===== config.mk =====
export PLATFORM = ihp-sg13g2
export DESIGN_NAME = fwd_hazard_unit_flat
export DESIGN_NICKNAME = d
export VERILOG_FILES = /design/src/rtl/fwd_hazard_if.sv /design/src/rtl/fwd_hazard_unit.sv /design/src/flat_wrapper.sv
export SDC_FILE = /design/constraint.sdc
export NUM_CORES = 1
export LEC_CHECK = 0
export BUFFER_PORTS_ARGS = -buffer_cell sg13g2_buf_4
export CORE_MARGIN = 22
export CORE_UTILIZATION = 50
export CTS_BUF_LIST = sg13g2_buf_8
export DETAILED_ROUTE_END_ITERATION = 10
export PLACE_DENSITY_LB_ADDON = 0.1
export SLEW_MARGIN = 5
export SYNTH_ARGS = -nofsm -noshare
export SYNTH_HDL_FRONTEND = slang
export SYNTH_SLANG_ARGS = --single-unit

===== constraint.sdc =====
create_clock -name clk -period 2.91 [get_ports clk]
set_input_delay 0.582 -clock clk [delete_from_list [all_inputs] [get_ports clk]]
set_output_delay 0.582 -clock clk [all_outputs]
set_load 0.005 [all_outputs]

===== src/rtl/fwd_hazard_if.sv =====
// Operand-forwarding / load-use hazard bus between the ID stage and fwd_hazard_unit.
// The master drives ID-stage metadata; the slave returns forwarding selects and stall.
interface fwd_hazard_if #(
  parameter int REG_ADDR_W = 5,
  parameter int CNT_W      = 16
);
  logic                  hold;
  logic                  flush;
  logic                  id_valid;
  logic [REG_ADDR_W-1:0] id_rs1;
  logic [REG_ADDR_W-1:0] id_rs2;
  logic                  id_use_rs1;
  logic                  id_use_rs2;
  logic [REG_ADDR_W-1:0] id_rd;
  logic                  id_reg_write;
  logic                  id_mem_read;
  logic [1:0]            fwd_a;
  logic [1:0]            fwd_b;
  logic                  stall;
  logic [CNT_W-1:0]      stall_cnt;
  logic [CNT_W-1:0]      fwd_cnt;

  modport master (
    output hold, flush, id_valid, id_rs1, id_rs2, id_use_rs1, id_use_rs2,
           id_rd, id_reg_write, id_mem_read,
    input  fwd_a, fwd_b, stall, stall_cnt, fwd_cnt
  );

  modport slave (
    input  hold, flush, id_valid, id_rs1, id_rs2, id_use_rs1, id_use_rs2,
           id_rd, id_reg_write, id_mem_read,
    output fwd_a, fwd_b, stall, stall_cnt, fwd_cnt
  );
endinterface


===== src/rtl/fwd_hazard_unit.sv =====
// Forwarding and load-use hazard controller for the 5-stage RV32I pipeline.
// Optional statistics counters are built only when FWD_HAZARD_STATS_EN is defined.
module fwd_hazard_unit #(
  parameter int REG_ADDR_W = 5,
  parameter int CNT_W      = 16
) (
  input  logic         clk,
  input  logic         rst_n,
  fwd_hazard_if.slave  hz
);

  typedef enum logic [1:0] {
    FWD_RF = 2'b00,
    FWD_WB = 2'b01,
    FWD_EX = 2'b10
  } fwd_sel_e;

  logic                  ex_v, ex_wr, ex_ld;
  logic [REG_ADDR_W-1:0] ex_rd;
  logic                  mem_v, mem_wr;
  logic [REG_ADDR_W-1:0] mem_rd;
  fwd_sel_e              fwd_a_q, fwd_b_q, fwd_a_d, fwd_b_d;

  logic ex_hit1, ex_hit2, mem_hit1, mem_hit2;
  logic load_use, bubble;

  // A hit means the slot writes a non-x0 register that ID actually reads.
  always_comb begin
    ex_hit1  = hz.id_use_rs1 && ex_v  && ex_wr  && (ex_rd  == hz.id_rs1) && (hz.id_rs1 != '0);
    ex_hit2  = hz.id_use_rs2 && ex_v  && ex_wr  && (ex_rd  == hz.id_rs2) && (hz.id_rs2 != '0);
    mem_hit1 = hz.id_use_rs1 && mem_v && mem_wr && (mem_rd == hz.id_rs1) && (hz.id_rs1 != '0);
    mem_hit2 = hz.id_use_rs2 && mem_v && mem_wr && (mem_rd == hz.id_rs2) && (hz.id_rs2 != '0);
    load_use = hz.id_valid && ex_ld && (ex_hit1 || ex_hit2);
    bubble   = hz.flush || load_use || !hz.id_valid;
  end

  always_comb begin
    fwd_a_d = FWD_RF;
    fwd_b_d = FWD_RF;
    if (!bubble) begin
      if (ex_hit1)       fwd_a_d = FWD_EX;
      else if (mem_hit1) fwd_a_d = FWD_WB;
      if (ex_hit2)       fwd_b_d = FWD_EX;
      else if (mem_hit2) fwd_b_d = FWD_WB;
    end
  end

  always_ff @(posedge clk or negedge rst_n) begin
    if (!rst_n) begin
      ex_v    <= 1'b0;
      ex_wr   <= 1'b0;
      ex_ld   <= 1'b0;
      ex_rd   <= '0;
      mem_v   <= 1'b0;
      mem_wr  <= 1'b0;
      mem_rd  <= '0;
      fwd_a_q <= FWD_RF;
      fwd_b_q <= FWD_RF;
    end else if (!hz.hold) begin
      mem_v  <= ex_v;
      mem_wr <= ex_wr;
      mem_rd <= ex_rd;
      if (bubble) begin
        ex_v  <= 1'b0;
        ex_wr <= 1'b0;
        ex_ld <= 1'b0;
        ex_rd <= '0;
      end else begin
        ex_v  <= 1'b1;
        ex_wr <= hz.id_reg_write;
        ex_ld <= hz.id_mem_read;
        ex_rd <= hz.id_rd;
      end
      fwd_a_q <= fwd_a_d;
      fwd_b_q <= fwd_b_d;
    end
  end

  assign hz.fwd_a = fwd_a_q;
  assign hz.fwd_b = fwd_b_q;
  assign hz.stall = load_use;

`ifdef FWD_HAZARD_STATS_EN
  logic [CNT_W-1:0] stall_cnt_q, fwd_cnt_q;

  always_ff @(posedge clk or negedge rst_n) begin
    if (!rst_n) begin
      stall_cnt_q <= '0;
      fwd_cnt_q   <= '0;
    end else if (!hz.hold) begin
      if (load_use && (stall_cnt_q != '1))
        stall_cnt_q <= stall_cnt_q + 1'b1;
      // One count per cycle even when both operands forward.
      if (((fwd_a_d != FWD_RF) || (fwd_b_d != FWD_RF)) && (fwd_cnt_q != '1))
        fwd_cnt_q <= fwd_cnt_q + 1'b1;
    end
  end

  assign hz.stall_cnt = stall_cnt_q;
  assign hz.fwd_cnt   = fwd_cnt_q;
`else
  localparam logic [CNT_W-1:0] CNT_ZERO = '0;

  assign hz.stall_cnt = CNT_ZERO;
  assign hz.fwd_cnt   = CNT_ZERO;
`endif

endmodule


===== src/flat_wrapper.sv =====
// flat-port wrapper written by rule: the top's interface ports become plain ports
module fwd_hazard_unit_flat 
#(
  parameter int REG_ADDR_W = 5,
  parameter int CNT_W      = 16
)
  (clk, rst_n, hz_hold, hz_flush, hz_id_valid, hz_id_rs1, hz_id_rs2, hz_id_use_rs1, hz_id_use_rs2, hz_id_rd, hz_id_reg_write, hz_id_mem_read, hz_fwd_a, hz_fwd_b, hz_stall, hz_stall_cnt, hz_fwd_cnt);
  fwd_hazard_if #(.REG_ADDR_W(REG_ADDR_W), .CNT_W(CNT_W)) hz_i ();
  input  logic clk;
  input  logic rst_n;
  input wire logic [$bits(hz_i.hold)-1:0] hz_hold;
  input wire logic [$bits(hz_i.flush)-1:0] hz_flush;
  input wire logic [$bits(hz_i.id_valid)-1:0] hz_id_valid;
  input wire logic [$bits(hz_i.id_rs1)-1:0] hz_id_rs1;
  input wire logic [$bits(hz_i.id_rs2)-1:0] hz_id_rs2;
  input wire logic [$bits(hz_i.id_use_rs1)-1:0] hz_id_use_rs1;
  input wire logic [$bits(hz_i.id_use_rs2)-1:0] hz_id_use_rs2;
  input wire logic [$bits(hz_i.id_rd)-1:0] hz_id_rd;
  input wire logic [$bits(hz_i.id_reg_write)-1:0] hz_id_reg_write;
  input wire logic [$bits(hz_i.id_mem_read)-1:0] hz_id_mem_read;
  output wire logic [$bits(hz_i.fwd_a)-1:0] hz_fwd_a;
  output wire logic [$bits(hz_i.fwd_b)-1:0] hz_fwd_b;
  output wire logic [$bits(hz_i.stall)-1:0] hz_stall;
  output wire logic [$bits(hz_i.stall_cnt)-1:0] hz_stall_cnt;
  output wire logic [$bits(hz_i.fwd_cnt)-1:0] hz_fwd_cnt;
  assign hz_i.hold = hz_hold;
  assign hz_i.flush = hz_flush;
  assign hz_i.id_valid = hz_id_valid;
  assign hz_i.id_rs1 = hz_id_rs1;
  assign hz_i.id_rs2 = hz_id_rs2;
  assign hz_i.id_use_rs1 = hz_id_use_rs1;
  assign hz_i.id_use_rs2 = hz_id_use_rs2;
  assign hz_i.id_rd = hz_id_rd;
  assign hz_i.id_reg_write = hz_id_reg_write;
  assign hz_i.id_mem_read = hz_id_mem_read;
  assign hz_fwd_a = hz_i.fwd_a;
  assign hz_fwd_b = hz_i.fwd_b;
  assign hz_stall = hz_i.stall;
  assign hz_stall_cnt = hz_i.stall_cnt;
  assign hz_fwd_cnt = hz_i.fwd_cnt;
  fwd_hazard_unit #(.REG_ADDR_W(REG_ADDR_W), .CNT_W(CNT_W)) u_core (.clk(clk), .rst_n(rst_n), .hz(hz_i));
endmodule

Word-level counts from Yosys, hierarchy flattened
Cells that the tools add are included.

Register bits after elaboration: 19. Bits in latches: 0. Memory bits (writable): 0. ROM bits: 0. Input port bits: 24. Logic and storage cells: 47. Memories: 0.

$add $sub $neg: 0. Multiply operators: 0. Divide/modulo/power cells: 0. $lt $le $gt $ge: 0. Equal/unequal tests: 4. Shift-type cells: 0. Muxes and demuxes: 10. Bitwise logic cells: 0. Reduce and logical (&&, ||, !) cells: 24.

Operators by type and width (count): $eq 5x5->1 (4); $logic_and 1x1->1 (18); $reduce_bool 5->1 (2); $mux 2 (4); $mux 1 (5); $mux 5 (1); $logic_or 1x1->1 (3); $logic_not 1->1 (1).

Logic depth before layout (Yosys ltp)
Gate-level depths: netlist of the first run.

Depth after elaboration: 9. Gate-level depth with buffers: 5.

Least setup slack after synthesis of the first run
OpenSTA, ideal clock, no wires.

Path kind: input -> output. From: in hz_id_rs1[1]. To: out hz_stall. Arrival: 1333 ps. Data required time: 2328 ps. Setup slack: 995 ps. Stages: 5. Buffers on the path: 0. Cell sequence: xor2_1 > nor4_2 > nand4_1 > a21oi_2 > and2_1.

Cells in the longest elaborated chain, start to end: 5.

Ends and longest elaborated chain: start, declared (line flat_wrapper.sv:14) `input wire logic [$bits(hz_i.id_rs1)-1:0] hz_id_rs1;`; $eq 5x5->1 (line fwd_hazard_unit.sv:29) `ex_hit1 = hz.id_use_rs1 && ex_v && ex_wr && (ex_rd == hz.id_rs1) && (hz.id_rs1 != '0);`; $logic_and 1x1->1 (line fwd_hazard_unit.sv:29); $logic_and 1x1->1 (*) (line fwd_hazard_unit.sv:29); $logic_or 1x1->1 (*) (line fwd_hazard_unit.sv:33) `load_use = hz.id_valid && ex_ld && (ex_hit1 || ex_hit2);`; $logic_and 1x1->1 (*) (line fwd_hazard_unit.sv:33); end, declared (line flat_wrapper.sv:23) `output wire logic [$bits(hz_i.stall)-1:0] hz_stall;`.

Mark *: on every way between the ends. The rest lies on a longest branch, timed or not.

Worst setup path after layout of the first run
Ends and elaborated chain as after synthesis.

==> results of run 1 <==
## where the power goes
group | internal [mW] | switching (mW) | total [mW]
logic | 0.0348 | 0.0320 | 0.0668
clock network | 0.127 | 0.0621 | 0.189
registers | 0.371 | 0.00897 | 0.380
## placed cells by master, fill, tap and decap left out, drive strengths merged, types with 3 or more instances in the layout
| cell | Yosys | layout |
|---|---|---|
| xor2 | 19 | 19 |
| nand3 | 3 | 3 |
| nand4 | 3 | 3 |
| o21ai | 11 | 11 |
| and2 | 3 | 3 |
| mux2 | 7 | 7 |
| nor4 | 7 | 7 |
| tielo | 1 | 32 |
| nor2 | 3 | 3 |
| buf | 34 | 40 |
| nand2 | 22 | 22 |
| dfrbpq | 19 | 19 |
| inv | 6 | 7 |
## cell families (layout without fill, tap and decap cells)
kind of cell | after synthesis | in the layout | synth area share
AO/OA/AOI/OAI | 13 | 13 | 0.0566
AND/OR/NAND/NOR | 47 | 47 | 0.193
flip-flops | 19 | 19 | 0.427
XOR/XNOR | 20 | 20 | 0.133
multiplexers | 7 | 7 | 0.0583
other | 1 | 32 | 0.00333
buffers and inverters | 40 | 47 | 0.128
## per-stage QoR
| step | worst slack (ps) | util |
|---|---|---|
| CTS | 858 | 0.648 |
| global route | 806 | 0.648 |
| detailed placement | 863 | 0.619 |
| floorplan | 995 | - |
| global placement | 879 | 0.619 |
| finish | 861 | 0.648 |
## worst paths after layout
check | startpoint | end | depth (start not counted)
worst max-delay path | hz_id_rs1[1] | hz_stall | 7
worst min-delay path | u_core.hz.fwd_b[1]$_DFFE_PN0N_ | u_core.hz.fwd_b[1]$_DFFE_PN0N_ | 2
worst max register to register | u_core.ex_rd[1]$_DFFE_PN0N_ | u_core.ex_rd[1]$_DFFE_PN0N_ | 6
worst min register to register | u_core.hz.fwd_b[1]$_DFFE_PN0N_ | u_core.hz.fwd_b[1]$_DFFE_PN0N_ | 2
max in group asynchronous | rst_n | u_core.hz.fwd_b[0]$_DFFE_PN0N_ | 2
min in group asynchronous | rst_n | u_core.mem_rd[0]$_DFFE_PN0N_ | 1
## worst register-to-register path: stages, from the launching register on
cell	delay, ps
dfrbpq_1	220
xor2_1	120
nor4_2	190
nand4_1	230
a21oi_2	100
buf_1	180
o21ai_1	100
## registers in the layout, summed over array words and instances, names as in the netlist
signal	cells
u_core.ex_rd	5
u_core.mem_wr	1
u_core.hz.fwd_b	2
u_core.hz.fwd_a	2
u_core.ex_ld	1
u_core.ex_v	1
u_core.mem_rd	5
u_core.mem_v	1
u_core.ex_wr	1
## routing by layer
metal | GRT usage | vias to the layer above | part of all wire | wire [um]
Metal1 | - | 519 | - | -
Metal2 | 0.128 | 411 | 0.52 | 2310
Metal3 | 0.0886 | 6 | 0.47 | 2100
Metal4 | 0 | 0 | 0.0081 | 36
Metal5 | 0 | - | 0 | 0
## final cells by class
type	count	area, um^2
clock buffer	5	118
clock inverter	1	5.44
fill	234	1490
inverter	6	32.7
multi-input combinational	87	962
sequential	19	931
tie	32	232
timing repair buffer	35	457
==> impl_metrics.ini, run 1 <==
[outcome]
status = finished clean

[synthesis]
synth_seq_area_share = 0.427
synth_area_um2 = 2180
ys.flop_type = dfrbpq_1
netlist_top_cells_area = dfrbpq_1 43%, xor2_1 13%, buf_1 11%
syn_area_per_cell_um2 = 14.8
yosysTopAreaCell = dfrbpq_1
synth_seq_cells = 19
synth_warnings = 1
yosys.area.top_type_share = 0.427
synth.distinct_cells = 20
synthTopCellsByCount = 34 x buf_1, 22 x nand2_1, 19 x dfrbpq_1, 19 x xor2_1, 11 x o21ai_1
yosysMostFrequentCell = buf_1
synth_cells = 147

[placement]
placed_cell_area_um2 = 2610
dp_cells = 179
place_hpwl_mm = 3.93
port_buffers = 28
gp_congestion = 0.551

[sta]
drv_fanout = 0
setup_viol = 0
fin_setup_tns_ps = 0
rsz0062_at_grt = false
skew_ps = 1.58
period_share = 0.704
fmax_mhz = 488
slew-limit-headroom = 0.901
fin_crit_ps = 2050
drv_slew = 0
worst_hold_slack_ps = 289
hold_viol = 0
tightest_slew_ps = 249

[job]
drv_cap = 0

[power_and_ir_drop]
peakVddDrop_mv = 2.20
p_per_area_nw_per_um2 = 233
total_leakage_power_nw = 106
p_total_uw = 637

[floorplanning]
rows = 17
die_x_um = 110
nWellTaps = 0
die_h_um = 110
die_area_um2 = 12100
initial_core_util = 0.516
io_pins = 61
fp.coreArea_um2 = 4230

[setup_path]
arrival_ps = 1470
worstPathRequired_ps = 2330
critical_path.startpoint_type = input port
critPathTopFamily = simple AND/OR/NAND/NOR gates
cp_num_buf_inv = 2
reg2reg_slack_ps = 1640
critPathMaxFanout = 3
crit_path_end_kind = output pin
cp_common_cell = buf_4
path_class = input port to output pin
slowest_stage = nand4_1
max_stage_delay_ps = 230
crit_chain = buf_4, xor2_1, nor4_2, nand4_1, a21oi_2, and2_1, buf_4

[routing]
drt_pass1_iterations = 4
drc = 0
drtIter0Drc = 49
vias = 936
wl_mm = 4.44
wl_per_cell_um = 24.0
viasPerCell = 5.06
postRouteAntennaNets = 0

[grt]
grt_pass1_vias = 1050
gr-usage-all-layers = 0.0529
grt_max_degree = 9
antenna_found_initial = 0
grt_pass1_wl_mm = 6.89
overflow = 0

[clock_network]
insertion_delay_ps = 140
cts_tree = built
cts.reportedPaths.clkPinSlew_ps = 20
htreeDepth = 2
clock_path_buffers = 2
postCtsSetupRepairBufs = 0
cts-root-buf = buf_8
cts_buffers = 5
clock-sinks = 19
cts_resized = 0
cts_hold_buf = 0

[cells_and_area]
stdcell_count = 185
layout-drive-gt1-share = 0.189
area_growth_pct = 25.6
nets = 210
fin_area_um2 = 2740
antenna_cells = 0

[min_path]
hp-class = flop to flop
Power figures use the tool's default switching activity.
==> run 2, diff against run 1 <==
==> constraint.sdc (replaced) <==
create_clock -name clk -period 2.1 [get_ports clk]
set_input_delay 0.42 -clock clk [delete_from_list [all_inputs] [get_ports clk]]
set_output_delay 0.42 -clock clk [all_outputs]
set_load 0.005 [all_outputs]
==> impl_metrics.ini, run 2 (synthesis gave the netlist of run 1 again) <==
[setup_path]
reg2reg_slack_ps = 850
cp_common_cell = buf_4
crit_chain = buf_4, xor2_1, nor4_2, nand4_1, a21oi_2, and2_1, buf_4
critPathTopFamily = simple AND/OR/NAND/NOR gates
r2r.worst_path.cells = 6
path_class = input port to output pin
slowest_stage = nand4_1
cp_num_buf_inv = 2
max_stage_delay_ps = 220
critical_path.startpoint_type = input port
critPathMaxFanout = 3
arrival_ps = 1290
cp.depth = 7
timing.rr.start = u_core.ex_rd[1]$_DFFE_PN0N_
crit_path_end_kind = output pin
worstPathRequired_ps = 1680
rr_endpoint = u_core.ex_rd[2]$_DFFE_PN0N_

[clock_network]
cts_buffers = 5
htreeDepth = 2
cts_tree = built
cts_hold_buf = 0
cts-root-buf = buf_8
postCtsSetupRepairBufs = 0
cts.reportedPaths.clkPinSlew_ps = 20
clock_path_buffers = 2
clock-sinks = 19
cts_resized = 0
insertion_delay_ps = 140

[sta]
fin_crit_ps = 1710
setup_viol = 0
tightest_slew_ps = 252
slew-limit-headroom = 0.900
period_share = 0.815
drv_fanout = 0
skew_ps = 0.981
rsz0062_at_grt = false
fin_setup_tns_ps = 0
fmax_mhz = 585
hold_viol = 0
drv_slew = 0
worst_slack_ps = 389
worst_hold_slack_ps = 290

[routing]
viasPerCell = 5.14
drt_pass1_iterations = 4
drc = 0
wl_per_cell_um = 24.1
drtIter0Drc = 43
wl_mm = 4.47
postRouteAntennaNets = 0
vias = 951

[cells_and_area]
final_util = 0.648
area_growth_pct = 25.6
layout_commonest_cell = tielo
fillers = 224
fin_area_um2 = 2740
final_cell_mix = 32 x tielo, 28 x buf_4, 22 x nand2_1, 19 x xor2_1, 19 x dfrbpq_1
nets = 210
antenna_cells = 0
stdcell_count = 185
reg.largest.list = u_core.ex_rd x5, u_core.mem_rd x5
layout-drive-gt1-share = 0.189

[floorplanning]
io_pins = 61
fp.coreArea_um2 = 4230
nWellTaps = 0
rows = 17
die_x_um = 110
initial_core_util = 0.516
die_h_um = 110
die_area_um2 = 12100

[placement]
placed_cell_area_um2 = 2610
port_buffers = 28
dp_cells = 179
gp_congestion = 0.551
place_hpwl_mm = 3.94
post-place-ws_ps = 381

[grt]
grt_max_degree = 9
gr-usage-all-layers = 0.0537
grt_pass1_vias = 1030
grt_pass1_wl_mm = 6.90
antenna_found_initial = 0
overflow = 0

[min_path]
worstHoldStart = u_core.hz.fwd_a[0]$_DFFE_PN0N_
holdPathStages = 2
worstHoldEndpoint = u_core.hz.fwd_a[0]$_DFFE_PN0N_
hp-class = flop to flop

[power_and_ir_drop]
peakVddDrop_mv = 2.70
total_leakage_power_nw = 108
p_per_area_nw_per_um2 = 322
p_total_uw = 882

[job]
drv_cap = 0

[outcome]
status = finished clean
## run 2: power by group
| group | total, mW | internal [mW] | switching [mW] |
|---|---|---|---|
| combinational | 0.0927 | 0.0482 | 0.0444 |
| clock | 0.263 | 0.176 | 0.0862 |
| sequential | 0.527 | 0.515 | 0.0123 |
| total | 0.882 | 0.739 | 0.143 |
## run 2: how the worst max path moves through the flow
stage / end / from
after floorplan: hz_stall / hz_id_rs1[1]
after global placement: hz_stall / hz_id_rs1[1]
after detailed placement: hz_stall / hz_id_rs1[1]
after CTS: hz_stall / hz_id_rs1[1]
after global routing: hz_stall / hz_id_rs1[1]
final: hz_stall / hz_id_rs1[1]
## run 2: routing by layer
metal	global-route usage	wire (um)	vias to the layer above
Metal1	-	-	518
Metal2	0.130	2240	423
Metal3	0.0895	2160	10
Metal4	0	64	0
Metal5	0	0	-
## run 2: worst min-delay path, delay by kind of cell, from the launching register on
kind | cells | cell delay, ps
flip-flops | 1 | 170
AND/OR/NAND/NOR | 2 | 80
## run 2: final cells by class
type                            instances  area, um^2  share of cell area
Multi-Input combinational cell         87         962               0.351
Inverter                                6        32.7              0.0119
Timing Repair Buffer                   35         457               0.167
Clock buffer                            5         118              0.0431
Clock inverter                          1        5.44             0.00199
Sequential cell                        19         931               0.340
Tie cell                               32         232              0.0848
==> run 3, diff against run 2 <==
==> constraint.sdc (replaced) <==
create_clock -name clk -period 1.7 [get_ports clk]
set_input_delay 0.34 -clock clk [delete_from_list [all_inputs] [get_ports clk]]
set_output_delay 0.34 -clock clk [all_outputs]
set_load 0.005 [all_outputs]
==> impl_metrics.ini, run 3 (synthesis gave the netlist of run 1 again) <==
[outcome]
status = finished clean

[routing]
vias = 930
postRouteAntennaNets = 0
wl_metal2_mm = 2.32
viasPerCell = 5.00
wl_metal3_mm = 2.07
drtIter0Drc = 66
drt_pass1_iterations = 4
wl_mm = 4.42
wl_per_cell_um = 23.7
drc = 0
route.metal4.wl_um = 27

[cells_and_area]
layout-drive-gt1-share = 0.188
regArea_um2 = 931
fin_area_um2 = 2750
final_util = 0.650
antenna_cells = 0
layout_commonest_cell = tielo
stdcell_count = 186
area_growth_pct = 26.0
final_cell_mix = 32 x tielo, 28 x buf_4, 22 x nand2_1, 19 x xor2_1, 19 x dfrbpq_1
fillers = 222
nets = 211
reg.largest.list = u_core.ex_rd x5, u_core.mem_rd x5
multi_input_area_um2 = 962

[setup_path]
rr_endpoint = u_core.ex_rd[1]$_DFFE_PN0N_
critical_path.startpoint_type = input port
critPathTopFamily = simple AND/OR/NAND/NOR gates
arrival_ps = 1270
crit_chain = buf_4, xor2_1, nor4_1, nand3_1, a21oi_2, and2_1, buf_4
worstPathRequired_ps = 1360
crit_path_start = hz_id_rs2[0]
max_stage_delay_ps = 230
cp_num_buf_inv = 2
path_class = input port to output pin
slowest_stage = nor4_1
cp_common_cell = buf_4
cp.depth = 7
timing.rr.start = u_core.ex_rd[1]$_DFFE_PN0N_
crit_path_end_kind = output pin
reg2reg_slack_ps = 400
critPathMaxFanout = 3
endpoint = hz_stall
r2r.worst_path.cells = 6

[sta]
drv_fanout = 0
setup_viol = 0
rsz0062_at_grt = false
fin_crit_ps = 1610
fin_setup_tns_ps = 0
drv_slew = 0
tightest_slew_ps = 224
period_share = 0.948
skew_ps = 0.443
hold_viol = 0
slew-limit-headroom = 0.911
fmax_mhz = 621

[clock_network]
cts_tree = built
cts_resized = 0
postCtsSetupRepairBufs = 0
cts_buffers = 5
cts-root-buf = buf_8
clock-sinks = 19
insertion_delay_ps = 140
htreeDepth = 2
cts.reportedPaths.clkPinSlew_ps = 20
clock_path_buffers = 2
cts_hold_buf = 0

[floorplanning]
io_pins = 61
nWellTaps = 0
initial_core_util = 0.516
fp.coreArea_um2 = 4230
die_area_um2 = 12100
die_h_um = 110
die_x_um = 110
rows = 17

[grt]
grt_pass1_wl_mm = 6.88
grt_max_degree = 9
gr-usage-all-layers = 0.0537
top_usage_layer = Metal2
antenna_found_initial = 0
use_metal3 = 0.0895
overflow = 0
grt_pass1_vias = 1019
metal2_usage = 0.131
gr-usage-metal4 = 0

[job]
drv_cap = 0

[power_and_ir_drop]
peakVddDrop_mv = 4.55
total_leakage_power_nw = 109
p_per_area_nw_per_um2 = 397

[placement]
port_buffers = 28
placed_cell_area_um2 = 2620
dp_cells = 180
gp_congestion = 0.551
place_hpwl_mm = 3.81

[min_path]
hp-class = flop to flop
worstHoldStart = u_core.hz.fwd_a[0]$_DFFE_PN0N_
[run 3: worst register-to-register path, stage delays in order, from the launching register on]
cell	delay, ps
dfrbpq_1	210
xor2_1	130
nor4_1	230
nand3_1	220
a21oi_2	120
buf_1	170
o21ai_1	100
[run 3: cell type report]
type | count | area share
flip-flops and latches | 19 | 0.339
clock buffers | 5 | 0.0430
multi-input cells | 87 | 0.350
tie cells | 32 | 0.0846
inverters | 6 | 0.0119
clock inverters | 1 | 0.00198
repair buffers | 36 | 0.169
[run 3: metrics by stage]
step / hold slack, ps / setup WS [ps] / total power, mW
floorplan: 271 / 269 / 0.725
global placement: 280 / 206 / 0.763
detailed placement: 284 / 179 / 0.765
CTS: 292 / 108 / 1.09
global route: 316 / 21.5 / 1.12
finish: 290 / 88.9 / 1.09
[run 3: where the power goes]
part | switching [mW] | internal, mW
clock | 0.107 | 0.218
sequential | 0.0151 | 0.636
combinational | 0.0546 | 0.0596
[run 3: worst min path at each step]
stage	slack (ps)	to	depth (start not counted)
floorplan	270	u_core.ex_ld$_DFFE_PN0N_	2
global placement	280	u_core.hz.fwd_a[0]$_DFFE_PN0N_	2
detailed placement	280	u_core.hz.fwd_a[0]$_DFFE_PN0N_	2
CTS	290	u_core.hz.fwd_a[0]$_DFFE_PN0N_	2
global route	320	u_core.hz.fwd_a[0]$_DFFE_PN0N_	2
finish	290	u_core.hz.fwd_a[0]$_DFFE_PN0N_	2
[run 3: layer usage]
layer,vias to the layer above,share of wire
Metal4,0,0.0061
Metal5,-,0
Metal1,517,-
Metal2,409,0.52
Metal3,4,0.47
